File: src/rtl/button_pkg.sv
// Shared constants and helpers for the multi-channel button debouncer.
// Optional long-press detection is enabled with BUTTON_DEBOUNCE_HOLD_EN.
package button_pkg;

  // Depth of the metastability synchroniser in front of each channel.
  localparam int unsigned SYNC_STAGES = 2;

  // Width of a counter that must hold every value from 0 up to max_val.
  // Never returns less than 1 so a degenerate parameter still yields a legal vector.
  function automatic int unsigned cnt_width(input int unsigned max_val);
    return (max_val < 1) ? 1 : $clog2(max_val + 1);
  endfunction

endpackage : button_pkg

File: src/rtl/debounce_channel.sv
// One debounced button: synchroniser, integration counter, stable level,
// press/release pulses and (with BUTTON_DEBOUNCE_HOLD_EN) a long-press pulse.
module debounce_channel
  import button_pkg::*;
#(
  parameter int unsigned DEBOUNCE_CNT = 16,
  parameter bit          ACTIVE_LOW   = 1'b0,
  parameter int unsigned HOLD_CNT     = 1024
) (
  input  logic clkIn,
  input  logic rstIn,
  input  logic buttonIn,
  output logic buttonOut,
  output logic pressOut,
  output logic releaseOut,
  output logic holdOut
);

  // A zero-length integration window would accept every glitch; refuse to build it.
  if (DEBOUNCE_CNT == 0) begin : g_bad_debounce_cnt
    $error("debounce_channel: DEBOUNCE_CNT must be >= 1");
  end

  // A zero hold window would fire on the press itself, which is meaningless.
  if (HOLD_CNT == 0) begin : g_bad_hold_cnt
    $error("debounce_channel: HOLD_CNT must be >= 1");
  end

  localparam int unsigned     CNT_W    = cnt_width(DEBOUNCE_CNT);
  localparam logic [CNT_W-1:0] CNT_LAST = CNT_W'(DEBOUNCE_CNT - 1);

  logic                   btn_in;
  logic                   sync_lvl;
  logic [SYNC_STAGES-1:0] sync_q,    sync_d;
  logic                   stable_q,  stable_d;
  logic [CNT_W-1:0]       cnt_q,     cnt_d;
  logic                   press_q,   press_d;
  logic                   release_q, release_d;

  // Normalise polarity before synchronising so everything downstream means "pressed".
  assign btn_in   = buttonIn ^ ACTIVE_LOW;
  assign sync_lvl = sync_q[SYNC_STAGES-1];

  // Next-state: shift the synchroniser and integrate disagreement with the stable level.
  always_comb begin
    // NOTE: every _d gets a default before any branch, so no path leaves it unassigned and no latch is inferred.
    sync_d    = {sync_q[SYNC_STAGES-2:0], btn_in};
    stable_d  = stable_q;
    cnt_d     = cnt_q;
    press_d   = 1'b0;
    release_d = 1'b0;

    if (sync_lvl == stable_q) begin
      // Input agrees with the accepted level (or bounced back): forget any partial count.
      cnt_d = '0;
    end else if (cnt_q == CNT_LAST) begin
      // New level held for the full window: accept it and flag the edge in the same cycle.
      stable_d  = sync_lvl;
      cnt_d     = '0;
      press_d   = sync_lvl;
      release_d = ~sync_lvl;
    end else begin
      cnt_d = cnt_q + 1'b1;
    end
  end

  // State register with synchronous reset; everything returns to "released".
  always_ff @(posedge clkIn) begin
    // NOTE: non-blocking assignments here so every register samples the pre-edge values of the others.
    if (rstIn) begin
      sync_q    <= '0;
      stable_q  <= 1'b0;
      cnt_q     <= '0;
      press_q   <= 1'b0;
      release_q <= 1'b0;
    end else begin
      sync_q    <= sync_d;
      stable_q  <= stable_d;
      cnt_q     <= cnt_d;
      press_q   <= press_d;
      release_q <= release_d;
    end
  end

  assign buttonOut  = stable_q;
  assign pressOut   = press_q;
  assign releaseOut = release_q;

`ifdef BUTTON_DEBOUNCE_HOLD_EN
  localparam int unsigned       HOLD_W    = cnt_width(HOLD_CNT);
  localparam logic [HOLD_W-1:0] HOLD_LAST = HOLD_W'(HOLD_CNT);

  logic [HOLD_W-1:0] hold_cnt_q, hold_cnt_d;
  logic              hold_q,     hold_d;

  // Hold timer: counts cycles of accepted press, saturates, and pulses once on arrival.
  always_comb begin
    hold_cnt_d = hold_cnt_q;
    hold_d     = 1'b0;
    if (!stable_q) begin
      hold_cnt_d = '0;
    end else if (hold_cnt_q != HOLD_LAST) begin
      hold_cnt_d = hold_cnt_q + 1'b1;
      hold_d     = (hold_cnt_q == HOLD_LAST - 1'b1);
    end
  end

  // Hold timer register.
  always_ff @(posedge clkIn) begin
    if (rstIn) begin
      hold_cnt_q <= '0;
      hold_q     <= 1'b0;
    end else begin
      hold_cnt_q <= hold_cnt_d;
      hold_q     <= hold_d;
    end
  end

  assign holdOut = hold_q;
`else
  assign holdOut = 1'b0;
`endif

endmodule : debounce_channel

File: src/rtl/multi_button_debounce.sv
// NUM_CH independent button debouncers with press/release/any-press events.
// Long-press pulses on holdOut are built only when BUTTON_DEBOUNCE_HOLD_EN is defined.
module multi_button_debounce
  import button_pkg::*;
#(
  parameter int unsigned NUM_CH       = 4,
  parameter int unsigned DEBOUNCE_CNT = 16,
  parameter bit          ACTIVE_LOW   = 1'b0,
  parameter int unsigned HOLD_CNT     = 1024
) (
  input  logic              clkIn,
  input  logic              rstIn,
  input  logic [NUM_CH-1:0] buttonIn,
  output logic [NUM_CH-1:0] buttonOut,
  output logic [NUM_CH-1:0] pressOut,
  output logic [NUM_CH-1:0] releaseOut,
  output logic              anyPressOut,
  output logic [NUM_CH-1:0] holdOut
);

  if (NUM_CH == 0) begin : g_bad_num_ch
    $error("multi_button_debounce: NUM_CH must be >= 1");
  end

  // Channels share nothing but the clock and reset.
  for (genvar i = 0; i < NUM_CH; i++) begin : g_ch
    debounce_channel #(
      .DEBOUNCE_CNT (DEBOUNCE_CNT),
      .ACTIVE_LOW   (ACTIVE_LOW),
      .HOLD_CNT     (HOLD_CNT)
    ) u_channel (
      .clkIn      (clkIn),
      .rstIn      (rstIn),
      .buttonIn   (buttonIn[i]),
      .buttonOut  (buttonOut[i]),
      .pressOut   (pressOut[i]),
      .releaseOut (releaseOut[i]),
      .holdOut    (holdOut[i])
    );
  end

  // pressOut bits are already registered, so their OR lands in the same cycle.
  assign anyPressOut = |pressOut;

endmodule : multi_button_debounce

File: config.mk
export PLATFORM = ihp-sg13g2
export DESIGN_NAME = multi_button_debounce
export DESIGN_NICKNAME = d
export VERILOG_FILES = /design/src/rtl/button_pkg.sv /design/src/rtl/debounce_channel.sv /design/src/rtl/multi_button_debounce.sv
export SDC_FILE = /design/constraint.sdc
export NUM_CORES = 1
export LEC_CHECK = 0
export BUFFER_PORTS_ARGS = -buffer_cell sg13g2_buf_4
export CAP_MARGIN = 20
export CELL_PAD_IN_SITES_DETAIL_PLACEMENT = 1
export CELL_PAD_IN_SITES_GLOBAL_PLACEMENT = 1
export CORE_UTILIZATION = 49
export DETAILED_ROUTE_END_ITERATION = 10
export PLACE_DENSITY = 0.9
export SLEW_MARGIN = 20
export SYNTH_ARGS = -nofsm -noshare
export SYNTH_HDL_FRONTEND = slang
export SYNTH_SLANG_ARGS = --single-unit
File: constraint.sdc
create_clock -name clkIn -period 1.32 [get_ports clkIn]
set_input_delay 0.132 -clock clkIn [delete_from_list [all_inputs] [get_ports clkIn]]
set_output_delay 0.132 -clock clkIn [all_outputs]
set_load 0.01 [all_outputs]
File: ihp-sg13g2_excerpts/config.mk
# Excerpt of ihp-sg13g2/config.mk
# The design's config.mk overrides what is set with ?=.
export DONT_USE_CELLS += \
sg13g2_lgcp_1 \
sg13g2_sighold \
sg13g2_slgcp_1 \
sg13g2_dfrbp_2
export MIN_ROUTING_LAYER    ?= Metal2
export MAX_ROUTING_LAYER    ?= Metal5
File: ihp-sg13g2_excerpts/tech.lef
# Excerpt of ihp-sg13g2/lef/sg13g2_tech.lef
LAYER Metal2
  TYPE ROUTING ;
  DIRECTION VERTICAL ;
  PITCH 0.48 ;
  WIDTH 0.20 ;
END Metal2
LAYER Metal3
  TYPE ROUTING ;
  DIRECTION HORIZONTAL ;
  PITCH 0.42 ;
  WIDTH 0.20 ;
END Metal3
LAYER Metal4
  TYPE ROUTING ;
  DIRECTION VERTICAL ;
  PITCH 0.48 ;
  WIDTH 0.20 ;
END Metal4
LAYER Metal5
  TYPE ROUTING ;
  DIRECTION HORIZONTAL ;
  PITCH 0.42 ;
  WIDTH 0.20 ;
END Metal5
# Excerpt of ihp-sg13g2/lef/sg13g2_stdcell.lef
SITE CoreSite
  CLASS CORE ;
  SIZE 0.48 BY 3.78 ;
END CoreSite
File: ihp-sg13g2_excerpts/setRC.tcl
# Excerpt of ihp-sg13g2/setRC.tcl
# Resistance in kohm and capacitance in pF, per um of wire. Final timing uses extracted values instead.
set_layer_rc -layer Metal2 -resistance 2.53519E-03 -capacitance 1.69121E-04
set_layer_rc -layer Metal3 -resistance 1.54329E-03 -capacitance 1.82832E-04
set_layer_rc -layer Metal4 -resistance 6.31424E-04 -capacitance 1.66454E-04
set_layer_rc -layer Metal5 -resistance 6.84051E-04 -capacitance 8.57431E-05
set_wire_rc -signal -resistance 2.07259E-03 -capacitance 1.73072E-04
set_wire_rc -clock -resistance 2.48603E-03 -capacitance 1.44812E-04
File: ihp-sg13g2_excerpts/cells.lib
/* Parts of the Liberty data used for synthesis and timing (excerpt, values as in the source). It
   holds, for a selection of cell families, the type with the most total area after synthesis of the
   first run. It also covers part of the worst setup path after layout of the first run. Some of
   that path's arcs have their delay table, in full. Further tables are examples, with their first
   few index points only. Other cells, attributes and tables are omitted. */
/* ihp-sg13g2/lib/sg13g2_stdcell_typ_1p20V_25C.lib */
library (sg13g2_stdcell_typ_1p20V_25C) {
  delay_model : table_lookup;
  capacitive_load_unit (1,pf);
  leakage_power_unit : "1pW";
  time_unit : "1ns";
  voltage_unit : "1V";
  input_threshold_pct_fall : 50;
  input_threshold_pct_rise : 50;
  nom_temperature : 25;
  nom_voltage : 1.2;
  output_threshold_pct_fall : 50;
  output_threshold_pct_rise : 50;
  slew_lower_threshold_pct_fall : 20;
  slew_lower_threshold_pct_rise : 20;
  slew_upper_threshold_pct_fall : 80;
  slew_upper_threshold_pct_rise : 80;
  operating_conditions (sg13g2_stdcell_typ_1p20V_25C) {
    process : 1;
    temperature : 25;
    voltage : 1.2;
  }
  power_lut_template (POWER_7x7ds1) {
    variable_1 : input_transition_time;
    variable_2 : total_output_net_capacitance;
  }
  lu_table_template (TIMING_DELAY_7x7ds1) {
    variable_1 : input_net_transition;
    variable_2 : total_output_net_capacitance;
  }
  power_lut_template (passive_POWER_7x1ds1) {
    variable_1 : input_transition_time;
  }
  cell (sg13g2_buf_1) {
    area : 7.2576;
    cell_leakage_power : 110.317;
    pin (X) {
      direction : "output";
      function : "A";
    }
    pin (A) {
      direction : "input";
      capacitance : 0.00226339;
    }
  }
  cell (sg13g2_dfrbpq_1) {
    area : 48.9888;
    cell_leakage_power : 510.516;
    pin (Q) {
      direction : "output";
      function : "IQ";
    }
    pin (CLK) {
      direction : "input";
      capacitance : 0.00276968;
      internal_power () {
        rise_power (passive_POWER_7x1ds1) {
          index_1 ("0.0186, 0.0966");
          values ( \
            "0.0110468, 0.0106605" \
          );
        }
      }
    }
    pin (D) {
      direction : "input";
      capacitance : 0.00141962;
    }
    pin (RESET_B) {
      direction : "input";
      capacitance : 0.00508666;
    }
    ff (IQ,IQN) {
      clear : "RESET_B'";
      clocked_on : "CLK";
      next_state : "D";
    }
  }
  cell (sg13g2_nand4_1) {
    area : 10.8864;
    pin (Y) {
      direction : "output";
      function : "!(A*B*C*D)";
      timing () {
        related_pin : "B";
        timing_sense : negative_unate;
        timing_type : combinational;
        cell_fall (TIMING_DELAY_7x7ds1) {
          index_1 ("0.0186, 0.0966, 0.174, 0.3294, 0.6408, 1.263, 2.5074");
          index_2 ("0.001, 0.0234, 0.039, 0.0648, 0.108, 0.18, 0.3");
          values ( \
            "0.0712232, 0.249198, 0.371532, 0.573904, 0.912287, 1.4768, 2.41725", \
            "0.0971045, 0.281225, 0.404159, 0.607289, 0.945852, 1.51009, 2.45048", \
            "0.115536, 0.311595, 0.435433, 0.638403, 0.97753, 1.54208, 2.48256", \
            "0.142168, 0.366828, 0.495835, 0.701153, 1.0408, 1.60588, 2.54714", \
            "0.179651, 0.458491, 0.602686, 0.821321, 1.16821, 1.73442, 2.67545", \
            "0.235331, 0.597597, 0.774187, 1.02576, 1.4034, 1.98936, 2.93715", \
            "0.322433, 0.80121, 1.02814, 1.34115, 1.78887, 2.44142, 3.4374" \
          );
        }
      }
    }
    pin (A) {
      direction : "input";
      capacitance : 0.00287103;
    }
    pin (B) {
      direction : "input";
      capacitance : 0.00301034;
    }
    pin (C) {
      direction : "input";
      capacitance : 0.00302907;
    }
    pin (D) {
      direction : "input";
      capacitance : 0.00299934;
    }
  }
  cell (sg13g2_nor2_1) {
    area : 7.2576;
    cell_leakage_power : 82.9235;
    pin (Y) {
      direction : "output";
      function : "!(A+B)";
      timing () {
        related_pin : "B";
        timing_sense : negative_unate;
        timing_type : combinational;
        cell_rise (TIMING_DELAY_7x7ds1) {
          index_1 ("0.0186, 0.0966, 0.174, 0.3294, 0.6408, 1.263, 2.5074");
          index_2 ("0.001, 0.0234, 0.039, 0.0648, 0.108, 0.18, 0.3");
          values ( \
            "0.0354437, 0.167884, 0.257977, 0.406183, 0.654438, 1.06774, 1.75696", \
            "0.0583183, 0.203188, 0.293381, 0.442158, 0.690831, 1.10461, 1.79402", \
            "0.0706742, 0.236449, 0.327929, 0.476635, 0.725244, 1.14, 1.82824", \
            "0.0875366, 0.294866, 0.395804, 0.54924, 0.798443, 1.21217, 1.90141", \
            "0.110238, 0.382659, 0.507416, 0.682432, 0.944948, 1.36212, 2.05097", \
            "0.139966, 0.503209, 0.664244, 0.885028, 1.19355, 1.64636, 2.34522", \
            "0.178398, 0.659607, 0.878351, 1.16965, 1.5666, 2.11326, 2.89652" \
          );
        }
      }
      internal_power () {
        related_pin : "B";
        rise_power (POWER_7x7ds1) {
          index_1 ("0.0186, 0.0966");
          index_2 ("0.001, 0.0234");
          values ( \
            "0.00214703, 0.00254861", \
            "0.00206685, 0.00230515" \
          );
        }
      }
    }
    pin (A) {
      direction : "input";
      capacitance : 0.00304068;
    }
    pin (B) {
      direction : "input";
      capacitance : 0.00291906;
    }
  }
  cell (sg13g2_xor2_1) {
    area : 14.5152;
    cell_leakage_power : 184.817;
    pin (X) {
      direction : "output";
      function : "(A^B)";
    }
    pin (A) {
      direction : "input";
      capacitance : 0.00574527;
    }
    pin (B) {
      direction : "input";
      capacitance : 0.00513561;
    }
  }
}
======== Word-level counts from Yosys, hierarchy flattened ========
Index checks and enable logic that the tools add are counted.
storage, ports and cells
  output and inout port bits .............. 17
  logic and storage cells ................. 57
  input port bits ......................... 6
  memory bits (read-only) ................. 0
  memories ................................ 0
  bits in latches ......................... 0
  bits in writable memories ............... 0
  flip-flop bits (word level) ............. 40
cells by class
  equal/unequal tests ..................... 8
  multiply operators ...................... 0
  div/mod/pow operators ................... 0
  reductions and logical operators ........ 13
  order comparisons ....................... 0
  add/sub/neg operators ................... 4
  bitwise gates (word level) .............. 12
  muxes and demuxes ....................... 0
  shifts and indexed selects .............. 0
operator list
  operator                                        count
  OR reduction 3 bit                              8
  adder 5 x 1 -> 5 bit (second input constant)    4
  == test 5 x 4 -> 1 bit (second input constant)  4
  inverter 1 bit                                  12
  AND reduction 2 bit                             4
  == test 1 bit                                   4
  OR reduction 4 bit                              1

======== Logic depth before layout (Yosys ltp) ========
Gate-level depths: netlist of the first run.
  word-level depth ........................ 3
  depth in mapped cells ................... 3
  mapped depth without buffers ............ 3

======== Hierarchy ========
A second synthesis of the first run with hierarchy kept.
second synthesis, totals
  cell total of the unflattened synthesis .. 149
  area, all modules ....................... 2982.9 um^2
modules (own cells, without submodules)
  module                 times used  area each (um^2)  seq. area each (um^2)  cells an instance
  debounce_channel       4           742.1             489.9                  37
  multi_button_debounce  1           14.5              0.0                    1

======== Worst setup path before layout of the first run ========
No wires, ideal clock.
  path type ............................... register to register
  start point ............................. reg g_ch[0].u_channel.cnt_q[0]
  end point ............................... reg g_ch[0].u_channel.stable_q
  cell stages (with the launch flop) ...... 4
  buffers on the path ..................... 0
  required time ........................... 1.198 ns
  arrival time ............................ 0.632 ns
  period minus slack after synthesis ...... 0.753 ns
  setup slack ............................. 0.567 ns
  library setup time ...................... 0.122 ns
  cell sequence ........................... dfrbpq_1 -> nand4_1 -> nor2_1 -> mux2_1
on the way
  cells in the longest elaborated chain, start to end .. 2
ends and longest elaborated chain
  item                           RTL line                source
  from (decl)                    debounce_channel.sv:36  logic [CNT_W-1:0] cnt_q, cnt_d;
  from (signal assigned)         debounce_channel.sv:79  cnt_q <= cnt_d;
  == test 5 x 4 -> 1 bit         debounce_channel.sv:56  end else if (cnt_q == CNT_LAST) begin
  AND reduction 2 bit (no line)  -
  to (signal assigned)           debounce_channel.sv:78  stable_q <= stable_d;
  to (decl)                      debounce_channel.sv:35  logic stable_q, stable_d;
No other way between the ends.
A chain may end at the register's enable or synchronous reset.

======== Worst setup path in the final report of the first run ========
Ends and elaborated chain as after synthesis.

======== The excerpt's cells in the synthesized netlist of the first run ========
instances and area
  library cell                   count  total area (um^2)
  dfrbpq_1                       40     1959.6
  nor2_1                         27     196.0
  xor2_1                         12     174.2
  buf_1                          17     123.4
  nand4_1                        4      43.5
  types not in the excerpt (16)  54     542.5
  total                          154    3039.1

======== Cell delays on the worst setup path of the routed design of the first run ========
Extracted parasitics: loads include the wires, and delays are computed at the effective capacitance, not at the whole load.
start of the path
  path type ............................... register to register
  clock arrival at the launching flip-flop .. 0.2182 ns
arcs
  library cell  pins      edges         wire delay to the input (ns)  input slew (ns)  load capacitance (pF)  arc delay (ns)  output arrival (ns)
  dfrbpq_1      CLK -> Q  rise -> rise  0.0000                        0.0399           0.0234                 0.2320          0.4502
  nand4_1       B -> Y    rise -> fall  0.0001                        0.1011           0.0134                 0.2002          0.6505
  nor2_1        B -> Y    fall -> rise  0.0002                        0.1797           0.0146                 0.1727          0.8234
  mux2_1        S -> X    rise -> fall  0.0002                        0.1566           0.0038                 0.1968          1.0204
at the end point
  arrival time ............................ 1.0205 ns
  required time ........................... 1.4230 ns
  setup slack ............................. 0.4025 ns

==> results.json, run 1 <==
{
  "synth-simple-area-share": 0.196,
  "crit_chain": "nand4_1, nor2_1, mux2_1",
  "tritoncts": "built",
  "drt_wl_total_um": 4550,
  "hold_viol": 0,
  "max-vdd-ir-drop_uv": 4730,
  "dpl_cell_area_mm2": 0.00350,
  "rsz0062_at_grt": "no",
  "period_needed_ns": 0.917,
  "overflow": 0,
  "drive_above_1_share": 0.139,
  "yosys.area_share.xor_xnor": 0.0764,
  "synth_compound_area_frac": 0,
  "syn_to_final_growth_pct": 19.3,
  "max_clock_freq_ghz": 1.09,
  "fillers": 371,
  "cts.path.max_buffers": 2,
  "vias": 1031,
  "path_delay_family": "simple AND/OR/NAND/NOR gates",
  "hold_buffers": 0,
  "worstPathArrival_ns": 1.02,
  "drtIter0Drc": 21,
  "synth_comb_area_leader": "simple AND/OR/NAND/NOR gates",
  "final.setup.tns_ns": 0,
  "slew_viol_final": 0,
  "maxCapViolations": 0,
  "dieArea_mm2": 0.0129,
  "cts.sinks": 40,
  "cts_setup_buffers": 0,
  "slew_headroom": 0.901,
  "dp_cells": 200,
  "die_w_um": 114,
  "powerDensity_mw_per_mm2": 609,
  "dp_hpwl_um": 3630,
  "drc": 0,
  "slowest_delay_ns": 0.23,
  "drv_fanout": 0,
  "crit_type": "flip-flop to flip-flop",
  "netlist_instances": 154,
  "cts_buffers": 9,
  "synth_seq_cells": 40,
  "stdcell_count": 209,
  "synthMuxAreaShare": 0.0239,
  "htreeDepth": 3,
  "wl_per_cell_um": 21.8,
  "yosysSeqAreaShare": 0.645,
  "std_cell_rows": 20,
  "die_y_um": 114,
  "ios": 23,
  "avgSynthCellArea_um2": 19.7,
  "critPathLaunchType": "flip-flop",
  "port_buffers": 18,
  "skew_ns": 0.00409,
  "yosysWarningCount": 1,
  "wl_metal4_um": 2,
  "ctsResizeCount": 0,
  "clk_latency_ns": 0.22,
  "routed_via_density": 4.93,
  "drt_pre_antenna_iters": 4,
  "cp_num_buf_inv": 0,
  "cts-root-buf": "buf_4",
  "tapCellCount": 0,
  "finalCritPeriodShare": 0.695,
  "synth_area_mm2": 0.00304,
  "setup_violations": 0,
  "clkSlewWorstSetupHoldPaths_ns": 0.04,
  "nets": 217,
  "grtUsageTotal": 0.0542,
  "n_antenna_cell": 0,
  "status": "complete, no violations",
  "critPathCaptureType": "flip-flop",
  "mostFrequentLayoutCells": "40 x dfrbpq_1, 40 x tiehi, 27 x nor2_1, 27 x buf_4, 12 x xor2_1",
  "antenna_found_initial": 0,
  "slowest_stage": "dfrbpq_1",
  "p_leak_nw": 139,
  "dr_wl_metal3_um": 1740,
  "cp_data_required_time_ns": 1.42,
  "coreArea_mm2": 0.00591,
  "grt_pass1_vias": 1118,
  "grt_first_pass_wirelength_um": 7300,
  "tightest_slew_ns": 0.248,
  "gp_congestion": 0.475,
  "grt_max_degree": 9,
  "wl_metal2_um": 2800,
  "cp_max_fo": 5,
  "hold_class": "input port to flip-flop",
  "fin_area_mm2": 0.00363,
  "ant_nets": 0,
  "ys_types": 21,
  "final_util": 0.613,
  "start_util": 0.514
}
[area by class of cell]
type | count | area (µm²) | share of cell area
sequential | 40 | 1960 | 0.540
inverter | 5 | 27.2 | 0.00750
multi-input combinational | 89 | 900 | 0.248
clock buffer | 9 | 131 | 0.0360
tie | 44 | 319 | 0.0880
timing repair buffer | 22 | 290 | 0.0800
[layer usage]
metal / share of wire / GRT usage
Metal2: 0.62 / 0.152
Metal3: 0.38 / 0.0742
Metal4: 0.00044 / 0
Metal5: 0 / 0
[logic make-up (layout without fill, tap and decap cells)]
logic type	after synthesis	count (layout)
other	2	44
multiplexers	4	4
flip-flops	40	40
XOR/XNOR	16	16
buffers and inverters	23	36
AND/OR/NAND/NOR	69	69
[flip-flops by register name, summed over array words and instances, names as in the netlist]
signal                     count
g_ch.u_channel.pressOut        4
g_ch.u_channel.sync_q          8
g_ch.u_channel.cnt_q          20
g_ch.u_channel.buttonOut       4
g_ch.u_channel.releaseOut      4
[Yosys cell counts]
master     n  area, µm²
buf_4      1       14.5
nor4_1     5       54.4
mux2_1     4       72.6
xor2_1    12        174
nand4_1    4       43.5
or4_1      1       14.5
dfrbpq_1  40       1960
inv_1      5       27.2
buf_1     17        123
nor2b_1   11       99.8
nand2b_1   4       36.3
nand2_1    8       58.1
nand3_1    4       36.3
or2_2      1       10.9
and3_1     2       25.4
tiehi      1       7.26
tielo      1       7.26
nor3_1     1       9.07
xnor2_1    4       58.1
nor2_1    27        196
nor2_2     1       10.9
[power breakdown]
| part | total, mW | internal (mW) | switching, mW |
|---|---|---|---|
| Combinational | 0.0517 | 0.0196 | 0.0321 |
| Sequential | 1.66 | 1.65 | 0.00614 |
| Clock | 0.498 | 0.249 | 0.249 |
[worst reg2reg max path, stage by stage, from the launching register on]
cell and delay (ns):
dfrbpq_1 0.23, nand4_1 0.20, nor2_1 0.17, mux2_1 0.20
[stage by stage]
| stage | setup slack, ns | power [mW] | hold slack, ns |
|---|---|---|---|
| floorplan | 0.567 | 1.71 | 0.222 |
| global placement | 0.477 | 1.72 | 0.249 |
| global route | 0.313 | 2.27 | 0.0400 |
| finish | 0.403 | 2.21 | 0.0496 |
| CTS | 0.400 | 2.22 | 0.0422 |
| detailed placement | 0.419 | 1.73 | 0.252 |
[path summary, 6_finish.rpt]
| kind | from | endpoint | slack, ns | cells after the start |
|---|---|---|---|---|
| worst max-delay path | g_ch[0].u_channel.cnt_q[0] | g_ch[0].u_channel.buttonOut | 0.40 | 3 |
| worst min-delay path | rstIn | g_ch[2].u_channel.sync_q[0] | 0.05 | 2 |
| worst max register to register | g_ch[0].u_channel.cnt_q[0] | g_ch[0].u_channel.buttonOut | 0.40 | 3 |
| worst min register to register | g_ch[2].u_channel.sync_q[0] | g_ch[2].u_channel.sync_q[1] | 0.26 | 1 |
(Power assumes the default switching activity.)
==> run 2: changes to the inputs <==
--- a/config.mk
+++ b/config.mk
@@ -9,9 +9,9 @@
 export CAP_MARGIN = 20
 export CELL_PAD_IN_SITES_DETAIL_PLACEMENT = 1
 export CELL_PAD_IN_SITES_GLOBAL_PLACEMENT = 1
-export CORE_UTILIZATION = 49
+export CORE_UTILIZATION = 46
 export DETAILED_ROUTE_END_ITERATION = 10
-export PLACE_DENSITY = 0.9
+export PLACE_DENSITY = 0.85
 export SLEW_MARGIN = 20
 export SYNTH_ARGS = -nofsm -noshare
 export SYNTH_HDL_FRONTEND = slang
==> constraint.sdc (replaced) <==
create_clock -name clkIn -period 0.85 [get_ports clkIn]
set_input_delay 0.085 -clock clkIn [delete_from_list [all_inputs] [get_ports clkIn]]
set_output_delay 0.085 -clock clkIn [all_outputs]
set_load 0.01 [all_outputs]
==> results.json, run 2 (synthesis results as in run 1) <==
{
  "status": "complete, no violations",
  "final_util": 0.594,
  "timing.rr.end": "g_ch[1].u_channel.pressOut",
  "setup_violations": 0,
  "cts-root-buf": "buf_4",
  "syn_to_final_growth_pct": 25.1,
  "die_y_um": 116,
  "worstPathArrival_ns": 0.91,
  "grt_pass1_vias": 1199,
  "hold_class": "input port to flip-flop",
  "start_util": 0.475,
  "drt_pre_antenna_iters": 3,
  "dp_cells": 208,
  "gp_congestion": 0.502,
  "max-vdd-ir-drop_uv": 7470,
  "tritoncts": "built",
  "antenna_found_initial": 0,
  "overflow": 0,
  "min_from": "rstIn",
  "holdPathEnd": "g_ch[1].u_channel.sync_q[1]",
  "die_w_um": 116,
  "n_antenna_cell": 0,
  "nets": 232,
  "slew_headroom": 0.914,
  "port_buffers": 18,
  "cp_data_required_time_ns": 0.91,
  "drt_wl_total_um": 4400,
  "cp-startpoint": "g_ch[1].u_channel.cnt_q[1]",
  "drc": 0,
  "finalCritPeriodShare": 0.994,
  "coreArea_mm2": 0.00640,
  "hold_depth": 3,
  "r2r_slack_ns": 0.005,
  "period_needed_ns": 0.845,
  "routed_via_density": 4.79,
  "path_delay_family": "simple AND/OR/NAND/NOR gates",
  "fillers": 405,
  "critPathCaptureType": "flip-flop",
  "slowest_delay_ns": 0.21,
  "largest_reg_flops": 20,
  "wl_per_cell_um": 19.6,
  "ios": 23,
  "grt_max_degree": 9,
  "powerDensity_mw_per_mm2": 908,
  "cts.sinks": 40,
  "std_cell_rows": 21,
  "mostFrequentLayoutCells": "40 x tiehi, 37 x dfrbpq_1, 27 x buf_4",
  "drive_above_1_share": 0.165,
  "stdcell_count": 224,
  "drtIter0Drc": 44,
  "crit_chain": "nand4_1, buf_1, nor4_1",
  "clkSlewWorstSetupHoldPaths_ns": 0.04,
  "reg2reg_from": "g_ch[1].u_channel.cnt_q[1]",
  "grtUsageTotal": 0.0496,
  "slowest_stage": "nand4_1",
  "drv_fanout": 0,
  "p_leak_nw": 161,
  "ant_nets": 0,
  "final_common_cell": "tiehi",
  "vias": 1074,
  "top_register": "g_ch.u_channel.cnt_q",
  "cts_buffers": 9,
  "power_mw": 3.45,
  "hold_viol": 0,
  "clk_latency_ns": 0.22,
  "dp_hpwl_um": 3430,
  "reg_top3": "g_ch.u_channel.cnt_q: 20 flops, g_ch.u_channel.sync_q: 8 flops",
  "htreeDepth": 3,
  "cp_num_buf_inv": 1,
  "maxCapViolations": 0,
  "max_clock_freq_ghz": 1.18,
  "cp_max_fo": 4,
  "critPathLaunchType": "flip-flop",
  "rsz0062_at_grt": "yes",
  "tapCellCount": 0,
  "skew_ns": 0.00290,
  "tightest_slew_ns": 0.217,
  "dieArea_mm2": 0.0135,
  "slew_viol_final": 0,
  "cts.path.max_buffers": 2,
  "crit_type": "flip-flop to flip-flop",
  "worstRegToRegCells": 3,
  "grt_first_pass_wirelength_um": 7340
}
==> run 2: cell count changes in the layout (fill, tap and decap cells not counted), sizes merged <==
cell / before / now
buf: 31 / 41
dlygate4sd3: 0 / 5
==> run 2: how the worst max path moves through the flow <==
stage,endpoint,slack [ns],depth (start not counted)
after floorplan,g_ch[0].u_channel.buttonOut,0.1,3
after global placement,g_ch[2].u_channel.pressOut,0.08,3
after detailed placement,g_ch[0].u_channel.buttonOut,0.03,3
after CTS,g_ch[0].u_channel.buttonOut,0.02,3
after global routing,g_ch[1].u_channel.pressOut,-0.06,3
final,g_ch[1].u_channel.pressOut,0.005,3
==> run 2: cell type report <==
class | count | area (µm²) | area share
Clock buffer | 9 | 131 | 0.0344
Tie cell | 44 | 319 | 0.0840
Inverter | 5 | 27.2 | 0.00716
Timing Repair Buffer | 37 | 448 | 0.118
Sequential cell | 40 | 1970 | 0.517
Multi-Input combinational cell | 89 | 913 | 0.240
==> run 2: per-layer routing <==
metal | track usage | wire, µm | vias up
Metal5 | 0 | 0 | -
Metal4 | 0 | 0 | 0
Metal3 | 0.0710 | 1750 | 0
Metal2 | 0.136 | 2650 | 466
Metal1 | - | - | 608
==> run 2: what timing repair did <==
item,4_1_cts,5_1_grt
setup buffers,0,2
hold buffers,0,5
endpoints found under the setup margin,0,7
hold endpoints to repair,0,4
gates resized for setup,0,7
==> run 2: tightest hold or removal path: stages <==
cell and delay [ns]:
buf_4 0.08, buf_1 0.09, nor2b_1 0.04
==> run 2: stage by stage <==
stage	instance area (µm²)	worst slack [ns]	setup TNS, ns	hold WS, ns
finish	3800	0.00531	0	0.108
global route	3800	-0.0604	-0.193	0.111
CTS	3690	0.0194	0	0.00703
detailed placement	3560	0.0308	0	0.240
global placement	3560	0.0820	0	0.238
floorplan	3340	0.0966	0	0.175
==> run 2: report_power, final <==
| group | internal (mW) | switching [mW] |
|---|---|---|
| sequential | 2.56 | 0.00671 |
| clock | 0.388 | 0.393 |
| combinational | 0.0457 | 0.0534 |
| total | 3.00 | 0.453 |
